Note: the PDK is modified. The flow below ran on ASAP7 with modified .lib files, in which the cells' delays, pin capacitances and power were randomly rescaled. The results are therefore not those of the original ASAP7. The other PDK files (.lef, .gds, wire RC) are unchanged.

===== src/rtl/cmd_uart_link_if.sv =====
// ---------------------------------------------------------------------------
// cmd_uart_link_if
//   Parallel-side interface of the command UART link: the assembled 16-bit
//   command with its ready/acknowledge pair, and the response byte with its
//   transmit strobe and done flag.
//
//   Signals
//     cmd          [15:0] assembled command (first byte in [15:8])
//     cmd_rdy             cmd holds a complete command
//     clr_cmd_rdy         single-cycle acknowledge of cmd from the consumer
//     resp         [7:0]  response byte to send
//     trmt                single-cycle strobe that starts sending resp
//     tx_done             the last requested response byte has been sent
//
//   Modports
//     master : the consumer of commands / producer of responses
//     slave  : the link itself (cmd_uart_link)
// ---------------------------------------------------------------------------
interface cmd_uart_link_if;
   logic [15:0] cmd;
   logic        cmd_rdy;
   logic        clr_cmd_rdy;
   logic [7:0]  resp;
   logic        trmt;
   logic        tx_done;

   modport master (
      input  cmd, cmd_rdy, tx_done,
      output clr_cmd_rdy, resp, trmt
   );

   modport slave (
      output cmd, cmd_rdy, tx_done,
      input  clr_cmd_rdy, resp, trmt
   );
endinterface


===== src/rtl/cmd_uart_link.sv =====
// ---------------------------------------------------------------------------
// cmd_uart_link
//   Full-duplex 8N1 UART link. The receive path assembles two bytes into a
//   16-bit command (high byte first); the transmit path sends one response
//   byte per trmt strobe. Both paths run independently.
//
//   Parameters
//     BAUD_DIV  clk cycles per UART bit (2604 = 19200 baud at 50 MHz)
//     TMO_W     the assembler abandons a lone high byte after 2**TMO_W
//               cycles without a low byte
//
//   Ports
//     clk    system clock, rising edge
//     rst_n  asynchronous active-low reset
//     RX     serial command line, idles high, asynchronous to clk
//     TX     serial response line, idles high
//     link   cmd_uart_link_if.slave (cmd, cmd_rdy, clr_cmd_rdy, resp,
//            trmt, tx_done)
// ---------------------------------------------------------------------------
module cmd_uart_link #(
   parameter int BAUD_DIV = 2604,
   parameter int TMO_W    = 20
) (
   input  logic           clk,
   input  logic           rst_n,
   input  logic           RX,
   output logic           TX,
   cmd_uart_link_if.slave link
);

   localparam int                BAUD_W    = $clog2(BAUD_DIV);
   localparam logic [BAUD_W-1:0] HALF_BIT  = BAUD_W'(BAUD_DIV / 2);
   localparam logic [BAUD_W-1:0] LAST_TICK = BAUD_W'(BAUD_DIV - 1);

   typedef enum logic {RX_IDLE, RX_RECV}         rx_state_t;
   typedef enum logic {ASM_WAIT_HI, ASM_WAIT_LO} asm_state_t;
   typedef enum logic {TX_IDLE, TX_XMIT}         tx_state_t;

   // ------------------------------------------------------------------------
   // RX synchronizer and line-idle qualifier
   // ------------------------------------------------------------------------
   logic       rx_meta;
   logic       rx_sync;
   logic [1:0] rx_high_cnt;
   logic       rx_armed;

   // NOTE: sequential state is always assigned with <= so every flop samples
   // the pre-edge value of its inputs regardless of process ordering.
   // NOTE: the synchronizer presets to 1 (line idle) so reset never looks
   // like a start bit.
   always_ff @(posedge clk or negedge rst_n) begin
      if (!rst_n) begin
         rx_meta <= 1'b1;
         rx_sync <= 1'b1;
      end else begin
         rx_meta <= RX;
         rx_sync <= rx_meta;
      end
   end

   // A start is only accepted after the line has been seen high for three
   // consecutive cycles. The preset synchronizer shows "high" for at most two
   // cycles after reset, so a line that is still low mid-frame when reset
   // releases cannot start a bogus frame; a genuine falling edge is required.
   always_ff @(posedge clk or negedge rst_n) begin
      if (!rst_n)                   rx_high_cnt <= '0;
      else if (!rx_sync)            rx_high_cnt <= '0;
      else if (rx_high_cnt != 2'd3) rx_high_cnt <= rx_high_cnt + 2'd1;
   end

   assign rx_armed = (rx_high_cnt == 2'd3);

   // ------------------------------------------------------------------------
   // Receiver FSM
   // ------------------------------------------------------------------------
   rx_state_t         rx_state, rx_next;
   logic [BAUD_W-1:0] rx_baud_cnt;
   logic [3:0]        rx_bit_cnt;   // 0 = start, 1..8 = data, 9 = stop
   logic [7:0]        rx_shift;
   logic              rx_start, rx_sample, rx_abort, rx_last, byte_vld;

   always_ff @(posedge clk or negedge rst_n) begin
      if (!rst_n) rx_state <= RX_IDLE;
      else        rx_state <= rx_next;
   end

   // NOTE: every output of a combinational block gets a default first, so no
   // path through the case leaves it unassigned and no latch is inferred.
   always_comb begin
      rx_next = rx_state;
      case (rx_state)
         RX_IDLE: if (rx_start)            rx_next = RX_RECV;
         RX_RECV: if (rx_abort || rx_last) rx_next = RX_IDLE;
         default:                          rx_next = RX_IDLE;
      endcase
   end

   always_comb begin
      rx_start  = 1'b0;
      rx_sample = 1'b0;
      rx_abort  = 1'b0;
      rx_last   = 1'b0;
      byte_vld  = 1'b0;
      case (rx_state)
         RX_IDLE: rx_start = rx_armed && !rx_sync;
         RX_RECV: begin
            rx_sample = (rx_baud_cnt == '0);
            // Start bit read back high: it was a glitch, not a frame.
            rx_abort  = rx_sample && (rx_bit_cnt == 4'd0) && rx_sync;
            rx_last   = rx_sample && (rx_bit_cnt == 4'd9);
            // A low stop bit is a framing error; the byte is dropped.
            byte_vld  = rx_last && rx_sync;
         end
         default: ;
      endcase
   end

   always_ff @(posedge clk or negedge rst_n) begin
      if (!rst_n) begin
         rx_baud_cnt <= '0;
         rx_bit_cnt  <= '0;
         rx_shift    <= '0;
      end else if (rx_start) begin
         // Half a bit lands the first sample mid-way through the start bit.
         rx_baud_cnt <= HALF_BIT;
         rx_bit_cnt  <= '0;
      end else if (rx_state == RX_RECV) begin
         if (rx_sample) begin
            rx_baud_cnt <= LAST_TICK;
            rx_bit_cnt  <= rx_bit_cnt + 4'd1;
            if (rx_bit_cnt != 4'd0 && rx_bit_cnt <= 4'd8)
               rx_shift <= {rx_sync, rx_shift[7:1]};   // LSB first
         end else begin
            rx_baud_cnt <= rx_baud_cnt - BAUD_W'(1);
         end
      end
   end

   // ------------------------------------------------------------------------
   // Command assembler FSM
   // ------------------------------------------------------------------------
   asm_state_t       asm_state, asm_next;
   logic [TMO_W-1:0] tmo_cnt;
   logic [7:0]       hi_byte;
   logic             store_hi, store_lo, asm_tmo;

   always_ff @(posedge clk or negedge rst_n) begin
      if (!rst_n) asm_state <= ASM_WAIT_HI;
      else        asm_state <= asm_next;
   end

   always_comb begin
      asm_next = asm_state;
      case (asm_state)
         ASM_WAIT_HI: if (byte_vld)            asm_next = ASM_WAIT_LO;
         ASM_WAIT_LO: if (byte_vld || asm_tmo) asm_next = ASM_WAIT_HI;
         default:                              asm_next = ASM_WAIT_HI;
      endcase
   end

   always_comb begin
      store_hi = 1'b0;
      store_lo = 1'b0;
      asm_tmo  = 1'b0;
      case (asm_state)
         ASM_WAIT_HI: store_hi = byte_vld;
         ASM_WAIT_LO: begin
            store_lo = byte_vld;
            asm_tmo  = !byte_vld && (tmo_cnt == '1);
         end
         default: ;
      endcase
   end

   always_ff @(posedge clk or negedge rst_n) begin
      if (!rst_n) begin
         tmo_cnt      <= '0;
         hi_byte      <= '0;
         link.cmd     <= '0;
         link.cmd_rdy <= 1'b0;
      end else begin
         // Counts cycles spent waiting for the low byte; wraps to 0 on timeout.
         if (asm_state == ASM_WAIT_LO && !store_lo) tmo_cnt <= tmo_cnt + TMO_W'(1);
         else                                       tmo_cnt <= '0;

         if (store_hi) hi_byte <= rx_shift;

         // cmd only changes as a whole, so it holds while cmd_rdy is high.
         if (store_lo) link.cmd <= {hi_byte, rx_shift};

         // Setting has priority over the consumer's acknowledge.
         if (store_lo)                          link.cmd_rdy <= 1'b1;
         else if (store_hi || link.clr_cmd_rdy) link.cmd_rdy <= 1'b0;
      end
   end

   // ------------------------------------------------------------------------
   // Transmitter FSM
   // ------------------------------------------------------------------------
   tx_state_t         tx_state, tx_next;
   logic [BAUD_W-1:0] tx_baud_cnt;
   logic [3:0]        tx_bit_cnt;
   logic [9:0]        tx_shift;
   logic              tx_load, tx_tick, tx_end;

   always_ff @(posedge clk or negedge rst_n) begin
      if (!rst_n) tx_state <= TX_IDLE;
      else        tx_state <= tx_next;
   end

   always_comb begin
      tx_next = tx_state;
      case (tx_state)
         TX_IDLE: if (tx_load) tx_next = TX_XMIT;
         TX_XMIT: if (tx_end)  tx_next = TX_IDLE;
         default:              tx_next = TX_IDLE;
      endcase
   end

   always_comb begin
      tx_load = 1'b0;
      tx_tick = 1'b0;
      tx_end  = 1'b0;
      case (tx_state)
         // trmt outside IDLE is ignored by construction.
         TX_IDLE: tx_load = link.trmt;
         TX_XMIT: begin
            tx_tick = (tx_baud_cnt == LAST_TICK);
            tx_end  = tx_tick && (tx_bit_cnt == 4'd9);
         end
         default: ;
      endcase
   end

   always_ff @(posedge clk or negedge rst_n) begin
      if (!rst_n) begin
         tx_shift     <= '1;   // line idles high
         tx_baud_cnt  <= '0;
         tx_bit_cnt   <= '0;
         link.tx_done <= 1'b0;
      end else begin
         if (tx_load) begin
            tx_shift    <= {1'b1, link.resp, 1'b0};
            tx_baud_cnt <= '0;
            tx_bit_cnt  <= '0;
         end else if (tx_state == TX_XMIT) begin
            if (tx_tick) begin
               tx_baud_cnt <= '0;
               tx_bit_cnt  <= tx_bit_cnt + 4'd1;
               tx_shift    <= {1'b1, tx_shift[9:1]};
            end else begin
               tx_baud_cnt <= tx_baud_cnt + BAUD_W'(1);
            end
         end

         if (tx_load)     link.tx_done <= 1'b0;
         else if (tx_end) link.tx_done <= 1'b1;
      end
   end

   assign TX = tx_shift[0];

endmodule

===== src/flat_wrapper.sv =====
// flat-port wrapper written by rule: the top's interface ports become plain ports
module cmd_uart_link_flat 
#(
   parameter int BAUD_DIV = 2604,
   parameter int TMO_W    = 20
)
  (clk, rst_n, RX, TX, link_cmd, link_cmd_rdy, link_tx_done, link_clr_cmd_rdy, link_resp, link_trmt);
  cmd_uart_link_if link_i ();
  input  logic clk;
  input  logic rst_n;
  input  logic RX;
  output logic TX;
  output wire logic [$bits(link_i.cmd)-1:0] link_cmd;
  output wire logic [$bits(link_i.cmd_rdy)-1:0] link_cmd_rdy;
  output wire logic [$bits(link_i.tx_done)-1:0] link_tx_done;
  input wire logic [$bits(link_i.clr_cmd_rdy)-1:0] link_clr_cmd_rdy;
  input wire logic [$bits(link_i.resp)-1:0] link_resp;
  input wire logic [$bits(link_i.trmt)-1:0] link_trmt;
  assign link_cmd = link_i.cmd;
  assign link_cmd_rdy = link_i.cmd_rdy;
  assign link_tx_done = link_i.tx_done;
  assign link_i.clr_cmd_rdy = link_clr_cmd_rdy;
  assign link_i.resp = link_resp;
  assign link_i.trmt = link_trmt;
  cmd_uart_link #(.BAUD_DIV(BAUD_DIV), .TMO_W(TMO_W)) u_core (.clk(clk), .rst_n(rst_n), .RX(RX), .TX(TX), .link(link_i));
endmodule

===== config.mk =====
export PLATFORM = asap7
export DESIGN_NAME = cmd_uart_link_flat
export DESIGN_NICKNAME = d
export VERILOG_FILES = /design/src/rtl/cmd_uart_link_if.sv /design/src/rtl/cmd_uart_link.sv /design/src/flat_wrapper.sv
export SDC_FILE = /design/constraint.sdc
export NUM_CORES = 1
export LEC_CHECK = 0
export BUFFER_PORTS_ARGS = -buffer_cell BUFx4_ASAP7_75t_R
export CAP_MARGIN = 20
export CORE_ASPECT_RATIO = 0.75
export CORE_MARGIN = 1.2
export CORE_UTILIZATION = 35
export CORNER = TC
export CTS_BUF_LIST = BUFx4_ASAP7_75t_R BUFx8_ASAP7_75t_R
export DETAILED_ROUTE_END_ITERATION = 10
export GPL_TIMING_DRIVEN = 0
export PLACE_DENSITY_LB_ADDON = 0.3
export SYNTH_ARGS = -nofsm -noshare
export SYNTH_HDL_FRONTEND = slang
export SYNTH_SLANG_ARGS = --single-unit
export TC_NLDM_LIB_FILES = /design/modified/asap7sc7p5t_AO_RVT_TT_nldm_211120.lib /design/modified/asap7sc7p5t_INVBUF_RVT_TT_nldm_220122.lib /design/modified/asap7sc7p5t_OA_RVT_TT_nldm_211120.lib /design/modified/asap7sc7p5t_SIMPLE_RVT_TT_nldm_211120.lib /design/modified/asap7sc7p5t_SEQ_RVT_TT_nldm_220123.lib

===== constraint.sdc =====
# times in ps, capacitances in fF
create_clock -name clk -period 401 [get_ports clk]
set_input_delay 120.3 -clock clk [delete_from_list [all_inputs] [get_ports clk]]
set_output_delay 120.3 -clock clk [all_outputs]
set_load 10 [all_outputs]

===== asap7_excerpts/config.mk =====
# From asap7/config.mk (excerpt)
# The design's config.mk overrides what is set with ?=.
export DONT_USE_CELLS          = *x1p*_ASAP7* *xp*_ASAP7*
export DONT_USE_CELLS          += SDF* ICG*
export MIN_ROUTING_LAYER       ?= M2
export MIN_CLK_ROUTING_LAYER   ?= M4
export MAX_ROUTING_LAYER       ?= M7

===== asap7_excerpts/tech.lef =====
# From asap7/lef/asap7_tech_1x_201209.lef (excerpt)
LAYER M2
  TYPE ROUTING ;
  DIRECTION HORIZONTAL ;
  WIDTH 0.018 ;
  PITCH 0.045 0.036 ;
END M2
LAYER M3
  TYPE ROUTING ;
  DIRECTION VERTICAL ;
  PITCH 0.036 ;
  WIDTH 0.018 ;
END M3
LAYER M4
  TYPE ROUTING ;
  DIRECTION HORIZONTAL ;
  PITCH 0.048 ;
  WIDTH 0.024 ;
END M4
LAYER M5
  TYPE ROUTING ;
  DIRECTION VERTICAL ;
  PITCH 0.048 ;
  WIDTH 0.024 ;
END M5
LAYER M6
  TYPE ROUTING ;
  DIRECTION HORIZONTAL ;
  PITCH 0.064 ;
  WIDTH 0.032 ;
END M6
LAYER M7
  TYPE ROUTING ;
  DIRECTION VERTICAL ;
  PITCH 0.064 ;
  WIDTH 0.032 ;
  TYPE ROUTING ;
  DIRECTION VERTICAL ;
END M7
# From asap7/lef/asap7sc7p5t_28_R_1x_220121a.lef (excerpt)
SITE asap7sc7p5t
  CLASS CORE ;
  SIZE 0.054 BY 0.270 ;
END asap7sc7p5t

===== asap7_excerpts/setRC.tcl =====
# From asap7/setRC.tcl (excerpt)
# kohm/um and fF/um, for estimates until the routed wires are extracted.
set_layer_rc -layer M2 -resistance 4.62311E-02 -capacitance 1.84542E-01
set_layer_rc -layer M3 -resistance 3.63251E-02 -capacitance 1.53955E-01
set_layer_rc -layer M4 -resistance 2.03083E-02 -capacitance 1.89434E-01
set_layer_rc -layer M5 -resistance 1.93005E-02 -capacitance 1.71593E-01
set_layer_rc -layer M6 -resistance 1.18619E-02 -capacitance 1.76146E-01
set_layer_rc -layer M7 -resistance 1.25311E-02 -capacitance 1.47030E-01
set_wire_rc -signal -resistance 3.23151E-02 -capacitance 1.73323E-01
set_wire_rc -clock -resistance 5.13971E-02 -capacitance 1.44549E-01

===== asap7_excerpts/modified/cells.lib =====
/* Modified .lib (not the original ASAP7 values) */
/* Excerpt of the modified library that the flow read. Cells: for some kinds of gate, the type with
   the most total area after synthesis of run 1. Some cells of the worst setup path after synthesis
   of run 1 are included. Delay tables are given for some arcs of that path, cut to the rows and
   columns near its slews and loads. Where several tables fit an arc's edges, the slowest sets its
   delay; tables that set no delay on this path are left out. Further tables are examples, with
   their first few index points only. Units and nominal conditions, the same in each file, are given
   once. Other cells, attributes and tables are omitted. */
/* /design/modified/asap7sc7p5t_AO_RVT_TT_nldm_211120.lib (modified) */
library (asap7sc7p5t_AO_RVT_TT_nldm_211120) {
  delay_model : table_lookup;
  capacitive_load_unit (1,ff);
  leakage_power_unit : "1pW";
  time_unit : "1ps";
  voltage_unit : "1V";
  nom_voltage : 0.7;
  lu_table_template (delay_template_7x7_x1) {
    variable_1 : input_net_transition;
    variable_2 : total_output_net_capacitance;
  }
  power_lut_template (power_template_7x7_x1) {
    variable_1 : input_transition_time;
    variable_2 : total_output_net_capacitance;
  }
  cell (AOI21x1_ASAP7_75t_R) {
    area : 0.11664;
    leakage_power () {
      value : 172.664;
    }
    pin (Y) {
      direction : output;
      function : "(!A1 * !B) + (!A2 * !B)";
      timing () {
        related_pin : "A1";
        timing_sense : negative_unate;
        timing_type : combinational;
        cell_rise (delay_template_7x7_x1) {
          index_1 ("5, 10");
          index_2 ("0.36, 0.72");
          values ( \
            "11.8425, 14.0573", \
            "13.6502, 15.8439" \
          );
        }
      }
      internal_power () {
        related_pin : "B";
        when : "(!A1 * !A2)";
        rise_power (power_template_7x7_x1) {
          index_1 ("5, 10");
          index_2 ("0.36, 0.72");
          values ( \
            "0.180096, 0.182899", \
            "0.176018, 0.179503" \
          );
        }
      }
    }
    pin (A1) {
      direction : input;
      capacitance : 0.81214;
    }
    pin (A2) {
      direction : input;
      capacitance : 0.703201;
    }
    pin (B) {
      direction : input;
      capacitance : 0.82809;
    }
  }
}
/* /design/modified/asap7sc7p5t_INVBUF_RVT_TT_nldm_220122.lib (modified) */
library (asap7sc7p5t_INVBUF_RVT_TT_nldm_211120) {
  lu_table_template (delay_template_7x7_x1) {
    variable_1 : input_net_transition;
    variable_2 : total_output_net_capacitance;
  }
  cell (BUFx2_ASAP7_75t_R) {
    area : 0.0729;
    leakage_power () {
      value : 159.618;
    }
    pin (Y) {
      direction : output;
      function : "A";
      timing () {
        related_pin : "A";
        timing_sense : positive_unate;
        timing_type : combinational;
        cell_rise (delay_template_7x7_x1) {
          index_1 ("10, 20");
          index_2 ("1.44, 2.88, 5.76");
          values ( \
            "15.1506, 17.7786, 22.7047", \
            "17.7662, 20.412, 25.2281" \
          );
        }
      }
    }
    pin (A) {
      direction : input;
      capacitance : 0.416738;
    }
  }
  cell (INVx1_ASAP7_75t_R) {
    area : 0.04374;
    leakage_power () {
      value : 50.1356;
    }
    pin (Y) {
      direction : output;
      function : "!A";
      timing () {
        related_pin : "A";
        timing_sense : negative_unate;
        timing_type : combinational;
        cell_fall (delay_template_7x7_x1) {
          index_1 ("5, 10");
          index_2 ("1.44, 2.88");
          values ( \
            "9.06792, 14.1243", \
            "10.9724, 16.0237" \
          );
        }
      }
    }
    pin (A) {
      direction : input;
      capacitance : 0.477345;
    }
  }
}
/* /design/modified/asap7sc7p5t_OA_RVT_TT_nldm_211120.lib (modified) */
library (asap7sc7p5t_OA_RVT_TT_nldm_211120) {
  lu_table_template (delay_template_7x7_x1) {
    variable_1 : input_net_transition;
    variable_2 : total_output_net_capacitance;
  }
  cell (OA21x2_ASAP7_75t_R) {
    area : 0.10206;
    leakage_power () {
      value : 179.6;
    }
    pin (Y) {
      direction : output;
      function : "(A1 * B) + (A2 * B)";
      timing () {
        related_pin : "A1";
        timing_sense : positive_unate;
        timing_type : combinational;
        cell_rise (delay_template_7x7_x1) {
          index_1 ("5, 10, 20");
          index_2 ("1.44, 2.88");
          values ( \
            "17.0383, 20.0173", \
            "18.2668, 21.2438", \
            "20.9408, 23.8726" \
          );
        }
      }
    }
    pin (A1) {
      direction : input;
      capacitance : 0.443747;
    }
    pin (A2) {
      direction : input;
      capacitance : 0.467913;
    }
    pin (B) {
      direction : input;
      capacitance : 0.458123;
    }
  }
}
/* /design/modified/asap7sc7p5t_SIMPLE_RVT_TT_nldm_211120.lib (modified) */
library (asap7sc7p5t_SIMPLE_RVT_TT_nldm_211120) {
  lu_table_template (delay_template_7x7_x1) {
    variable_1 : input_net_transition;
    variable_2 : total_output_net_capacitance;
  }
  power_lut_template (power_template_7x7_x1) {
    variable_1 : input_transition_time;
    variable_2 : total_output_net_capacitance;
  }
  cell (AND2x2_ASAP7_75t_R) {
    area : 0.08748;
    leakage_power () {
      value : 133.31;
    }
    pin (Y) {
      direction : output;
      function : "(A * B)";
      internal_power () {
        related_pin : "B";
        rise_power (power_template_7x7_x1) {
          index_1 ("5, 10");
          index_2 ("1.44, 2.88");
          values ( \
            "0.138327, 0.144589", \
            "0.135655, 0.141848" \
          );
        }
      }
    }
    pin (A) {
      direction : input;
      capacitance : 0.338328;
    }
    pin (B) {
      direction : input;
      capacitance : 0.368425;
    }
  }
  cell (AND3x1_ASAP7_75t_R) {
    area : 0.08748;
    pin (Y) {
      direction : output;
      function : "(A * B * C)";
      timing () {
        related_pin : "C";
        timing_sense : positive_unate;
        timing_type : combinational;
        cell_rise (delay_template_7x7_x1) {
          index_1 ("5, 10, 20");
          index_2 ("0.72, 1.44");
          values ( \
            "30.9911, 35.9769", \
            "32.2983, 37.2755", \
            "34.6276, 39.5918" \
          );
        }
      }
    }
    pin (A) {
      direction : input;
      capacitance : 0.412828;
    }
    pin (B) {
      direction : input;
      capacitance : 0.387111;
    }
    pin (C) {
      direction : input;
      capacitance : 0.386603;
    }
  }
  cell (NAND2x1_ASAP7_75t_R) {
    area : 0.08748;
    leakage_power () {
      value : 101.271;
    }
    pin (Y) {
      direction : output;
      function : "(!A) + (!B)";
      timing () {
        related_pin : "A";
        timing_sense : negative_unate;
        timing_type : combinational;
        cell_rise (delay_template_7x7_x1) {
          index_1 ("5, 10");
          index_2 ("0.72, 1.44, 2.88");
          values ( \
            "12.3487, 15.8761, 22.7561", \
            "14.3901, 18.0333, 24.8903" \
          );
        }
      }
    }
    pin (A) {
      direction : input;
      capacitance : 0.930772;
    }
    pin (B) {
      direction : input;
      capacitance : 0.930911;
    }
  }
  cell (NOR2x1_ASAP7_75t_R) {
    area : 0.08748;
    leakage_power () {
      value : 105.861;
    }
    pin (Y) {
      direction : output;
      function : "(!A * !B)";
      timing () {
        related_pin : "A";
        timing_sense : negative_unate;
        timing_type : combinational;
        cell_rise (delay_template_7x7_x1) {
          index_1 ("5, 10, 20");
          index_2 ("0.72, 1.44");
          values ( \
            "12.06, 15.7057", \
            "14.0138, 17.6883", \
            "17.1159, 21.2047" \
          );
        }
      }
    }
    pin (A) {
      direction : input;
      capacitance : 0.771047;
    }
    pin (B) {
      direction : input;
      capacitance : 0.783229;
    }
  }
  cell (OR3x1_ASAP7_75t_R) {
    area : 0.08748;
    leakage_power () {
      value : 120.52;
    }
    pin (Y) {
      direction : output;
      function : "(A) + (B) + (C)";
    }
    pin (A) {
      direction : input;
      capacitance : 0.425886;
    }
    pin (B) {
      direction : input;
      capacitance : 0.398205;
    }
    pin (C) {
      direction : input;
      capacitance : 0.398411;
    }
  }
  cell (OR4x2_ASAP7_75t_R) {
    area : 0.11664;
    pin (Y) {
      direction : output;
      function : "(A) + (B) + (C) + (D)";
      timing () {
        related_pin : "B";
        timing_sense : positive_unate;
        timing_type : combinational;
        cell_fall (delay_template_7x7_x1) {
          index_1 ("5, 10, 20");
          index_2 ("1.44, 2.88");
          values ( \
            "39.2287, 43.5193", \
            "40.2018, 44.4871", \
            "42.1531, 46.4386" \
          );
        }
      }
    }
    pin (A) {
      direction : input;
      capacitance : 0.427861;
    }
    pin (B) {
      direction : input;
      capacitance : 0.397135;
    }
    pin (C) {
      direction : input;
      capacitance : 0.394793;
    }
    pin (D) {
      direction : input;
      capacitance : 0.407331;
    }
  }
  cell (TIEHIx1_ASAP7_75t_R) {
    area : 0.04374;
    leakage_power () {
      value : 1.22757;
    }
    pin (H) {
      direction : output;
      function : "1";
    }
  }
  cell (XNOR2x2_ASAP7_75t_R) {
    area : 0.16038;
    leakage_power () {
      value : 302.767;
    }
    pin (Y) {
      direction : output;
      function : "(A * B) + (!A * !B)";
      timing () {
        related_pin : "B";
        timing_sense : negative_unate;
        timing_type : combinational;
        when : "!A";
        cell_rise (delay_template_7x7_x1) {
          index_1 ("10, 20, 40");
          index_2 ("1.44, 2.88");
          values ( \
            "29.7374, 33.0178", \
            "32.7222, 36.0274", \
            "37.669, 40.9712" \
          );
        }
      }
    }
    pin (A) {
      direction : input;
      capacitance : 0.651679;
    }
    pin (B) {
      direction : input;
      capacitance : 0.630033;
    }
  }
}
/* /design/modified/asap7sc7p5t_SEQ_RVT_TT_nldm_220123.lib (modified) */
library (asap7sc7p5t_SEQ_RVT_TT_nldm_220123) {
  lu_table_template (delay_template_7x7) {
    variable_1 : input_net_transition;
    variable_2 : total_output_net_capacitance;
  }
  power_lut_template (passive_power_template_7x1) {
    variable_1 : input_transition_time;
  }
  cell (DFFASRHQNx1_ASAP7_75t_R) {
    area : 0.37908;
    leakage_power () {
      value : 401.091;
    }
    pin (QN) {
      direction : output;
      function : "IQN";
      timing () {
        related_pin : "CLK";
        timing_sense : non_unate;
        timing_type : rising_edge;
        cell_rise (delay_template_7x7) {
          index_1 ("5, 10");
          index_2 ("0.72, 1.44, 2.88");
          values ( \
            "44.6188, 49.1312, 56.5514", \
            "46.1193, 50.6302, 58.0554" \
          );
        }
      }
    }
    pin (CLK) {
      direction : input;
      capacitance : 0.379577;
      internal_power () {
        when : "(!D * !RESETN * !SETN * !QN)";
        rise_power (passive_power_template_7x1) {
          index_1 ("5, 10, 20");
          values ( \
            "0.226962, 0.224492, 0.220344" \
          );
        }
      }
    }
    pin (D) {
      direction : input;
      capacitance : 0.460577;
    }
    pin (RESETN) {
      direction : input;
      capacitance : 0.606628;
    }
    pin (SETN) {
      direction : input;
      capacitance : 0.885149;
    }
    ff (IQN,IQNN) {
      clear : "!SETN";
      clocked_on : "CLK";
      next_state : "!D";
      preset : "!RESETN";
    }
  }
}

Results with the modified .lib:
The excerpt's cells in the synthesized netlist of run 1
{"lib_cell": "DFFASRHQNx1", "count": 102, "total_area_um2": 38.666}
{"lib_cell": "AOI21x1", "count": 40, "total_area_um2": 4.666}
{"lib_cell": "AND2x2", "count": 43, "total_area_um2": 3.762}
{"lib_cell": "AND3x1", "count": 42, "total_area_um2": 3.674}
{"lib_cell": "BUFx2", "count": 50, "total_area_um2": 3.645}
{"lib_cell": "NAND2x1", "count": 25, "total_area_um2": 2.187}
{"lib_cell": "INVx1", "count": 49, "total_area_um2": 2.143}
{"lib_cell": "OR3x1", "count": 19, "total_area_um2": 1.662}
{"lib_cell": "NOR2x1", "count": 18, "total_area_um2": 1.575}
{"lib_cell": "XNOR2x2", "count": 8, "total_area_um2": 1.283}
{"lib_cell": "OA21x2", "count": 10, "total_area_um2": 1.021}
{"lib_cell": "OR4x2", "count": 3, "total_area_um2": 0.350}
{"lib_cell": "TIEHIx1", "count": 1, "total_area_um2": 0.044}
{"lib_cell": "types not in the excerpt (21)", "count": 101, "total_area_um2": 11.533}
{"lib_cell": "all cells", "count": 511, "total_area_um2": 76.210}

Cell delays on the worst setup path before layout of run 1
No wires, ideal clock.
{"block": "synth_path_start", "path_kind": "input port to flip-flop", "port_arrival_ps": 120.3}
{"lib_cell": "INVx1", "arc": "A->Y", "edge_in_out": "rise->fall", "input_transition_ps": 0.0, "load_fF": 1.60, "cell_delay_ps": 7.7, "out_arrival_ps": 128.0}
{"lib_cell": "AND2x2", "arc": "A->Y", "edge_in_out": "fall->fall", "input_transition_ps": 12.8, "load_fF": 1.11, "cell_delay_ps": 29.3, "out_arrival_ps": 157.4}
{"lib_cell": "OR4x2", "arc": "B->Y", "edge_in_out": "fall->fall", "input_transition_ps": 12.0, "load_fF": 0.56, "cell_delay_ps": 38.0, "out_arrival_ps": 195.3}
{"lib_cell": "XNOR2x2", "arc": "B->Y", "edge_in_out": "fall->rise", "input_transition_ps": 12.6, "load_fF": 0.39, "cell_delay_ps": 28.1, "out_arrival_ps": 223.4}
{"lib_cell": "AND3x1", "arc": "C->Y", "edge_in_out": "rise->rise", "input_transition_ps": 8.1, "load_fF": 0.42, "cell_delay_ps": 29.7, "out_arrival_ps": 253.1}
{"lib_cell": "BUFx2", "arc": "A->Y", "edge_in_out": "rise->rise", "input_transition_ps": 13.9, "load_fF": 0.46, "cell_delay_ps": 14.4, "out_arrival_ps": 267.5}
{"block": "synth_capture", "t_arrival_ps": 267.5, "t_required_ps": 385.1, "setup_slack_ps": 117.6}

Results with the modified .lib:
==> flow_summary.yaml, run 1 <==
route:
  route.detailed.drc: 0
  wl_per_cell_um: 1.672
  antenna_left: 0
  totalWireLength_um: 1256
  first_pass_iters: 4
  vias: 4811
  drt_iter0_drc: 144
  via_per_inst: 6.406
die:
  io_pins: 32
  start_util_pct: 36.19
  die_area_um2: 295.0
  chipHeight_um: 15.18
  fp.dieW_um: 19.44
  core_um2: 210.6
  rows: 46
finish:
  fin_nets: 667
  num_antenna_cells: 0
  drive_gt1_share_pct: 30.35
  stdcell_area_um2: 88.46
  syn2layout_area_growth_pct: 16.07
sta:
  drv_slew: 0
  finalHoldViolCount: 0
  fin_crit_ps: 298.9
  tightestPinTransition_ps: 192.9
  setup_viol: 0
  skew_ps: 3.270
  final.setup.tns_ps: 0
  rsz0062_at_grt: "no"
  max_freq_mhz: 3345
  period_share_pct: 74.54
  slew_headroom_pct: 39.73
  timing.hold.ws_ps: 39.84
critical_path:
  crit_type: "reg2reg"
  max_stage_delay_ps: 62
  worst_setup_path_start_kind: "flop"
  cp_data_arrival_time_ps: 335
  reg2reg_depth: 6
  critical-path-slowest-cell: "DFFASRHQNx1"
  critPathMaxFanout: 10
  ff2ff_setup_slack_ps: 102
  required_ps: 437
  reg2reg_to: "u_core.tx_bit_cnt[2]"
  path_depth: 6
  reg2reg_from: "u_core.tx_baud_cnt[8]"
  path_delay_family: "simple AND/OR/NAND/NOR gates"
  crit_path_end_kind: "flop"
  cp.buffers_inverters: 1
  path_cells: "AND3x1 -> AND5x1 -> BUFx6f -> AND4x2 -> XNOR2x1 -> AND2x4"
power:
  p_sw_share_pct: 37.56
  switchingPower_w: 0.0002096
  leakagePower_nw: 77.62
  p_comb_share_pct: 30.0
  internal_power_w: 0.0003484
  vdd_ir_drop_max_v: 0.001850
  power.density_nw_per_um2: 6309
  p_clk_share_pct: 24.3
  seq_power_share_pct: 45.6
clock_network:
  cts_setup_buffers: 0
  cts-hold-fix-buffers: 0
  cts_buffers: 9
  cts_root_buf: "BUFx4"
  ctsResizeCount: 0
  cts_sinks: 102
  htree_levels: 3
  clk_pin_slew_worst_paths_ps: 22
  cts_tree: "built"
  clock_latency_ps: 50
  cts_max_path_buffers: 2
global_route:
  grt_usage_pct: 5.323
  grt_max_degree: 103
  grt_pass1_wl_um: 2089
  overflow: 0
  grt_pass1_vias: 4388
yosys:
  syn_inst: 511
  synth_area_um2: 76.21
  syn-mean-instance-area_um2: 0.1491
  synth_top_area_share_pct: 50.74
  yosys_warnings: 1
  yosys-top-cells-count: "DFFASRHQNx1 (102), BUFx2 (50), INVx1 (49)"
  synth-async-reset-ratio_pct: 100.0
  ys_ff_latch: 102
  synth_top_area_cell: "DFFASRHQNx1"
  synthTopCellsByArea: "DFFASRHQNx1 (51%), AOI21x1 (6.1%), AND2x2 (4.9%), AND3x1 (4.8%), BUFx2 (4.8%)"
  ys_seq_area_share_pct: 50.74
  synth_ff_type: "DFFASRHQNx1"
  yosysMostFrequentCell: "DFFASRHQNx1"
  ys_types: 34
placement:
  port_buffers: 31
  place_hpwl_um: 880.5
  gp_congestion: 0.5368
  dpl_cell_area_um2: 86.47
outcome:
  status: "completed"
job:
  cap_violations: 0
min_path:
  worstHoldPathType: "reg2reg"
  worstHoldStart: "u_core.rx_meta"
  whs_path_depth: 1
  min_to: "u_core.rx_sync"
registers in the layout (all words and copies together) (netlist names), 2 cells and up:
name,cells
u_core.tx_shift,9
u_core.tx_bit_cnt,4
u_core.rx_baud_cnt,12
u_core.rx_high_cnt,2
u_core.link.cmd,16
u_core.hi_byte,8
u_core.rx_bit_cnt,4
u_core.rx_shift,8
u_core.tx_baud_cnt,12
u_core.tmo_cnt,20
kinds of logic (layout without fill, tap and decap cells):
group	count (synthesis)	count (layout)	share of synthesized area, %
other	1	102	0.05739
AND/OR/NAND/NOR	200	200	24.70
XOR/XNOR	13	13	2.755
AO/OA/AOI/OAI	88	88	12.93
buffers and inverters	107	154	8.820
flip-flops	102	102	50.74
power groups by stage:
stage | clock [W] | combinational [W] | sequential, W
2_1_floorplan | 0 | 0.000145 | 0.000254
3_3_place_gp | 0 | 0.000164 | 0.000259
3_5_place_dp | 0 | 0.000166 | 0.000260
4_1_cts | 0.000141 | 0.000167 | 0.000255
5_1_grt | 0.000150 | 0.000178 | 0.000258
6_report | 0.000136 | 0.000168 | 0.000255
how the worst max path moves through the flow:
stage	from	end
2_1_floorplan	link_trmt	u_core.tx_baud_cnt[9]
3_3_place_gp	link_trmt	u_core.tx_baud_cnt[9]
3_5_place_dp	link_trmt	u_core.tx_baud_cnt[9]
4_1_cts	u_core.tx_baud_cnt[8]	u_core.tx_bit_cnt[2]
5_1_grt	u_core.tx_baud_cnt[8]	u_core.tx_bit_cnt[2]
6_report	u_core.tx_baud_cnt[8]	u_core.tx_bit_cnt[2]
per-layer routing:
layer	wire, um	track usage (%)	vias up
M4	76	1.484	25
M6	0	0	0
M5	25	1.372	0
M2	568	13.06	2744
M3	586	10.09	189
M1	-	-	1853
M7	0	0	-
per-stage QoR:
step | total power (W) | worst slack [ps] | util [%] | cells
2_1_floorplan | 0.0003989 | 117.6 | - | 612
3_3_place_gp | 0.0004236 | 85.86 | 41.06 | 735
3_5_place_dp | 0.0004265 | 85.27 | 41.06 | 735
4_1_cts | 0.0005628 | 102.7 | 42.00 | 751
5_1_grt | 0.0005856 | 92.19 | 42.00 | 751
6_report | 0.0005581 | 102.1 | 42.00 | 751
area by class of cell:
cell class	instances	area (um^2)
clock inverter	7	1.064
tie	102	4.461
tap	92	2.683
inverter	49	2.143
sequential	102	38.67
fill	1033	122.1
clock buffer	9	0.9185
buffer	58	4.578
multi-input combinational	301	30.78
timing repair buffer	31	3.164
cells in the final DEF, fill, tap and decap left out, drive strengths merged, types with 14 or more instances in the layout:
cell / Yosys / routed
AND3: 42 / 42
OR3: 19 / 19
DFFASRHQN: 102 / 102
OR4: 14 / 14
AOI21: 40 / 40
NOR2: 20 / 20
TIEHI: 1 / 102
AO21: 17 / 17
AND2: 46 / 46
NAND2: 25 / 25
INV: 49 / 54
BUF: 58 / 98
(Power assumes the default switching activity.)
==> inputs of run 2 (changes only) <==
Clock period 401 ps to 250 ps, I/O delays scaled along.
Results with the modified .lib:
==> run 2 against run 1 <==
  * Cell area is 7.9% higher
  * Non-clock buffer count is 29 higher
  * Hold slack worse by 13 ps
  * Combinational power is 99% higher
  * The run now ends with setup timing unresolved
  * Utilization is 3.3 points higher
  * Highest routed layer unchanged
==> flow_summary.yaml, run 2 (same netlist as run 1, synthesis figures left out) <==
outcome:
  status: "finished with violations"
  violations: "setup timing"
power:
  leakagePower_nw: 96.31
  vdd_ir_drop_max_v: 0.003855
  power.density_nw_per_um2: 9991
global_route:
  grt_pass1_wl_um: 2249
  grt_max_degree: 103
  overflow: 0
  grt_pass1_vias: 4742
  grt_usage_pct: 5.789
route:
  first_pass_iters: 3
  route.detailed.drc: 0
  wl_per_cell_um: 1.746
  vias: 4978
  antenna_left: 0
  drt_iter0_drc: 123
  via_per_inst: 6.382
  totalWireLength_um: 1362
sta:
  final.setup.worst_slack_ps: -18.40
  fin_crit_ps: 268.4
  skew_ps: 3.828
  tightestPinTransition_ps: 207.0
  timing.hold.ws_ps: 27.23
  max_freq_mhz: 3726
  period_share_pct: 107.4
  finalHoldViolCount: 0
  drv_slew: 0
  rsz0062_at_grt: "yes"
  slew_headroom_pct: 35.30
  setup_viol: 49
finish:
  postLayoutCoreUtil_pct: 45.34
  multiInputGateArea_um2: 33.81
  fin_nets: 696
  num_antenna_cells: 0
  top_register: "u_core.tmo_cnt"
  syn2layout_area_growth_pct: 25.29
  drive_gt1_share_pct: 35.61
  regArea_um2: 38.67
  top_regs: "u_core.tmo_cnt: 20 flops, u_core.link.cmd: 16 flops"
  fill_cells: 1015
  largest_reg_flops: 20
  layout_common_cells: "DFFASRHQNx1 (102), TIEHIx1 (102), INVx1 (46), BUFx3 (45), AND3x1 (41)"
critical_path:
  critPathMaxFanout: 3
  required_ps: 288
  worst_setup_path_start_kind: "flop"
  cp_data_arrival_time_ps: 306
  crit_path_end_kind: "flop"
  ff2ff_setup_slack_ps: -18
  crit_type: "reg2reg"
placement:
  port_buffers: 31
  place_hpwl_um: 898.1
  gp_congestion: 0.5337
job:
  cap_violations: 0
die:
  fp.dieW_um: 19.44
  start_util_pct: 36.19
  rows: 46
  die_area_um2: 295.0
  io_pins: 32
  chipHeight_um: 15.18
  core_um2: 210.6
clock_network:
  cts_tree: "built"
  cts_max_path_buffers: 2
  cts_buffers: 9
  htree_levels: 3
  clock_latency_ps: 51
  cts_sinks: 102
  cts_root_buf: "BUFx4"
  cts-hold-fix-buffers: 0
  clk_pin_slew_worst_paths_ps: 22
min_path:
  worstHoldPathType: "in2reg"
==> run 2: cell types whose count changed in the layout (fill, tap and decap cells not counted), moves of 2 or more <==
cell	before	now
NAND2x2	0	6
BUFx2	50	20
NAND2x1	25	19
INVx2	1	4
BUFx3	4	45
BUFx4f	0	2
BUFx6f	4	19
AND5x1	3	0
AND2x2	43	13
INVx6	0	3
AND2x4	3	33
INVx1	49	46
AND5x2	0	3
==> run 2: stage by stage <==
step / total power (W) / worst slack, ps / area (um^2) / cells / TNS, ps
floorplan: 0.0006426 / -21.91 / 81.62 / 612 / -315.9
global placement: 0.0006831 / -40.65 / 87.47 / 735 / -1355
detailed placement: 0.0006893 / -34.96 / 87.47 / 735 / -1440
CTS: 0.0009556 / -17.13 / 93.90 / 772 / -360.5
global route: 0.0009961 / -24.33 / 95.48 / 780 / -935.3
finish: 0.0009540 / -18.40 / 95.48 / 780 / -318.0
==> run 2: final timing paths <==
path,from,endpoint,cells past startpoint
setup / recovery,u_core.tx_baud_cnt[4],u_core.tx_bit_cnt[2],6
hold / removal,RX,u_core.rx_meta,1
setup reg to reg,u_core.tx_baud_cnt[4],u_core.tx_bit_cnt[2],6
hold reg to reg,u_core.rx_meta,u_core.rx_sync,1
max in group asynchronous,rst_n,u_core.rx_sync,1
min in group asynchronous,rst_n,u_core.tx_bit_cnt[0],1
==> run 2: area by class of cell <==
class                      instances  share of cell area (%)
sequential                       102                   40.49
multi-input combinational        301                   35.41
timing repair buffer              86                   9.284
tie                              102                   4.672
buffer                            32                   3.100
tap                               92                   2.810
inverter                          49                   2.306
clock buffer                       9                  0.9620
clock inverter                     7                  0.9620
==> run 2: routing by layer <==
layer	up-vias	wire length, um	track usage [%]
M7	-	0	0
M1	1911	-	-
M5	0	24	1.484
M3	202	674	11.66
M6	0	0	0
M4	23	91	1.732
M2	2842	571	13.30
==> run 2: repair_timing <==
| action | 4_1_cts | 5_1_grt |
|---|---|---|
| setup buffers | 43 | 11 |
| hold endpoints to repair | 0 | 0 |
| pin swaps | 40 | 29 |
| resized for setup | 45 | 14 |
| endpoints found under the setup margin | 78 | 78 |
| cloned | 1 | 1 |
==> run 2: critical path, cell delays in order (launching register included) <==
cell and delay [ps]:
DFFASRHQNx1 57, AND3x1 38, AND5x2 48, BUFx6f 16, AND4x2 45, XNOR2x1 24, AND2x4 27
==> run 2: power by group <==
| group | internal, W | switching [W] | leakage, nW | total [W] |
|---|---|---|---|---|
| clock | 0.0000667 | 0.000153 | 2.11 | 0.000219 |
| sequential | 0.000353 | 0.0000463 | 21.7 | 0.000400 |
| combinational | 0.000176 | 0.000159 | 72.5 | 0.000335 |
| total | 0.000596 | 0.000358 | 96.3 | 0.000954 |
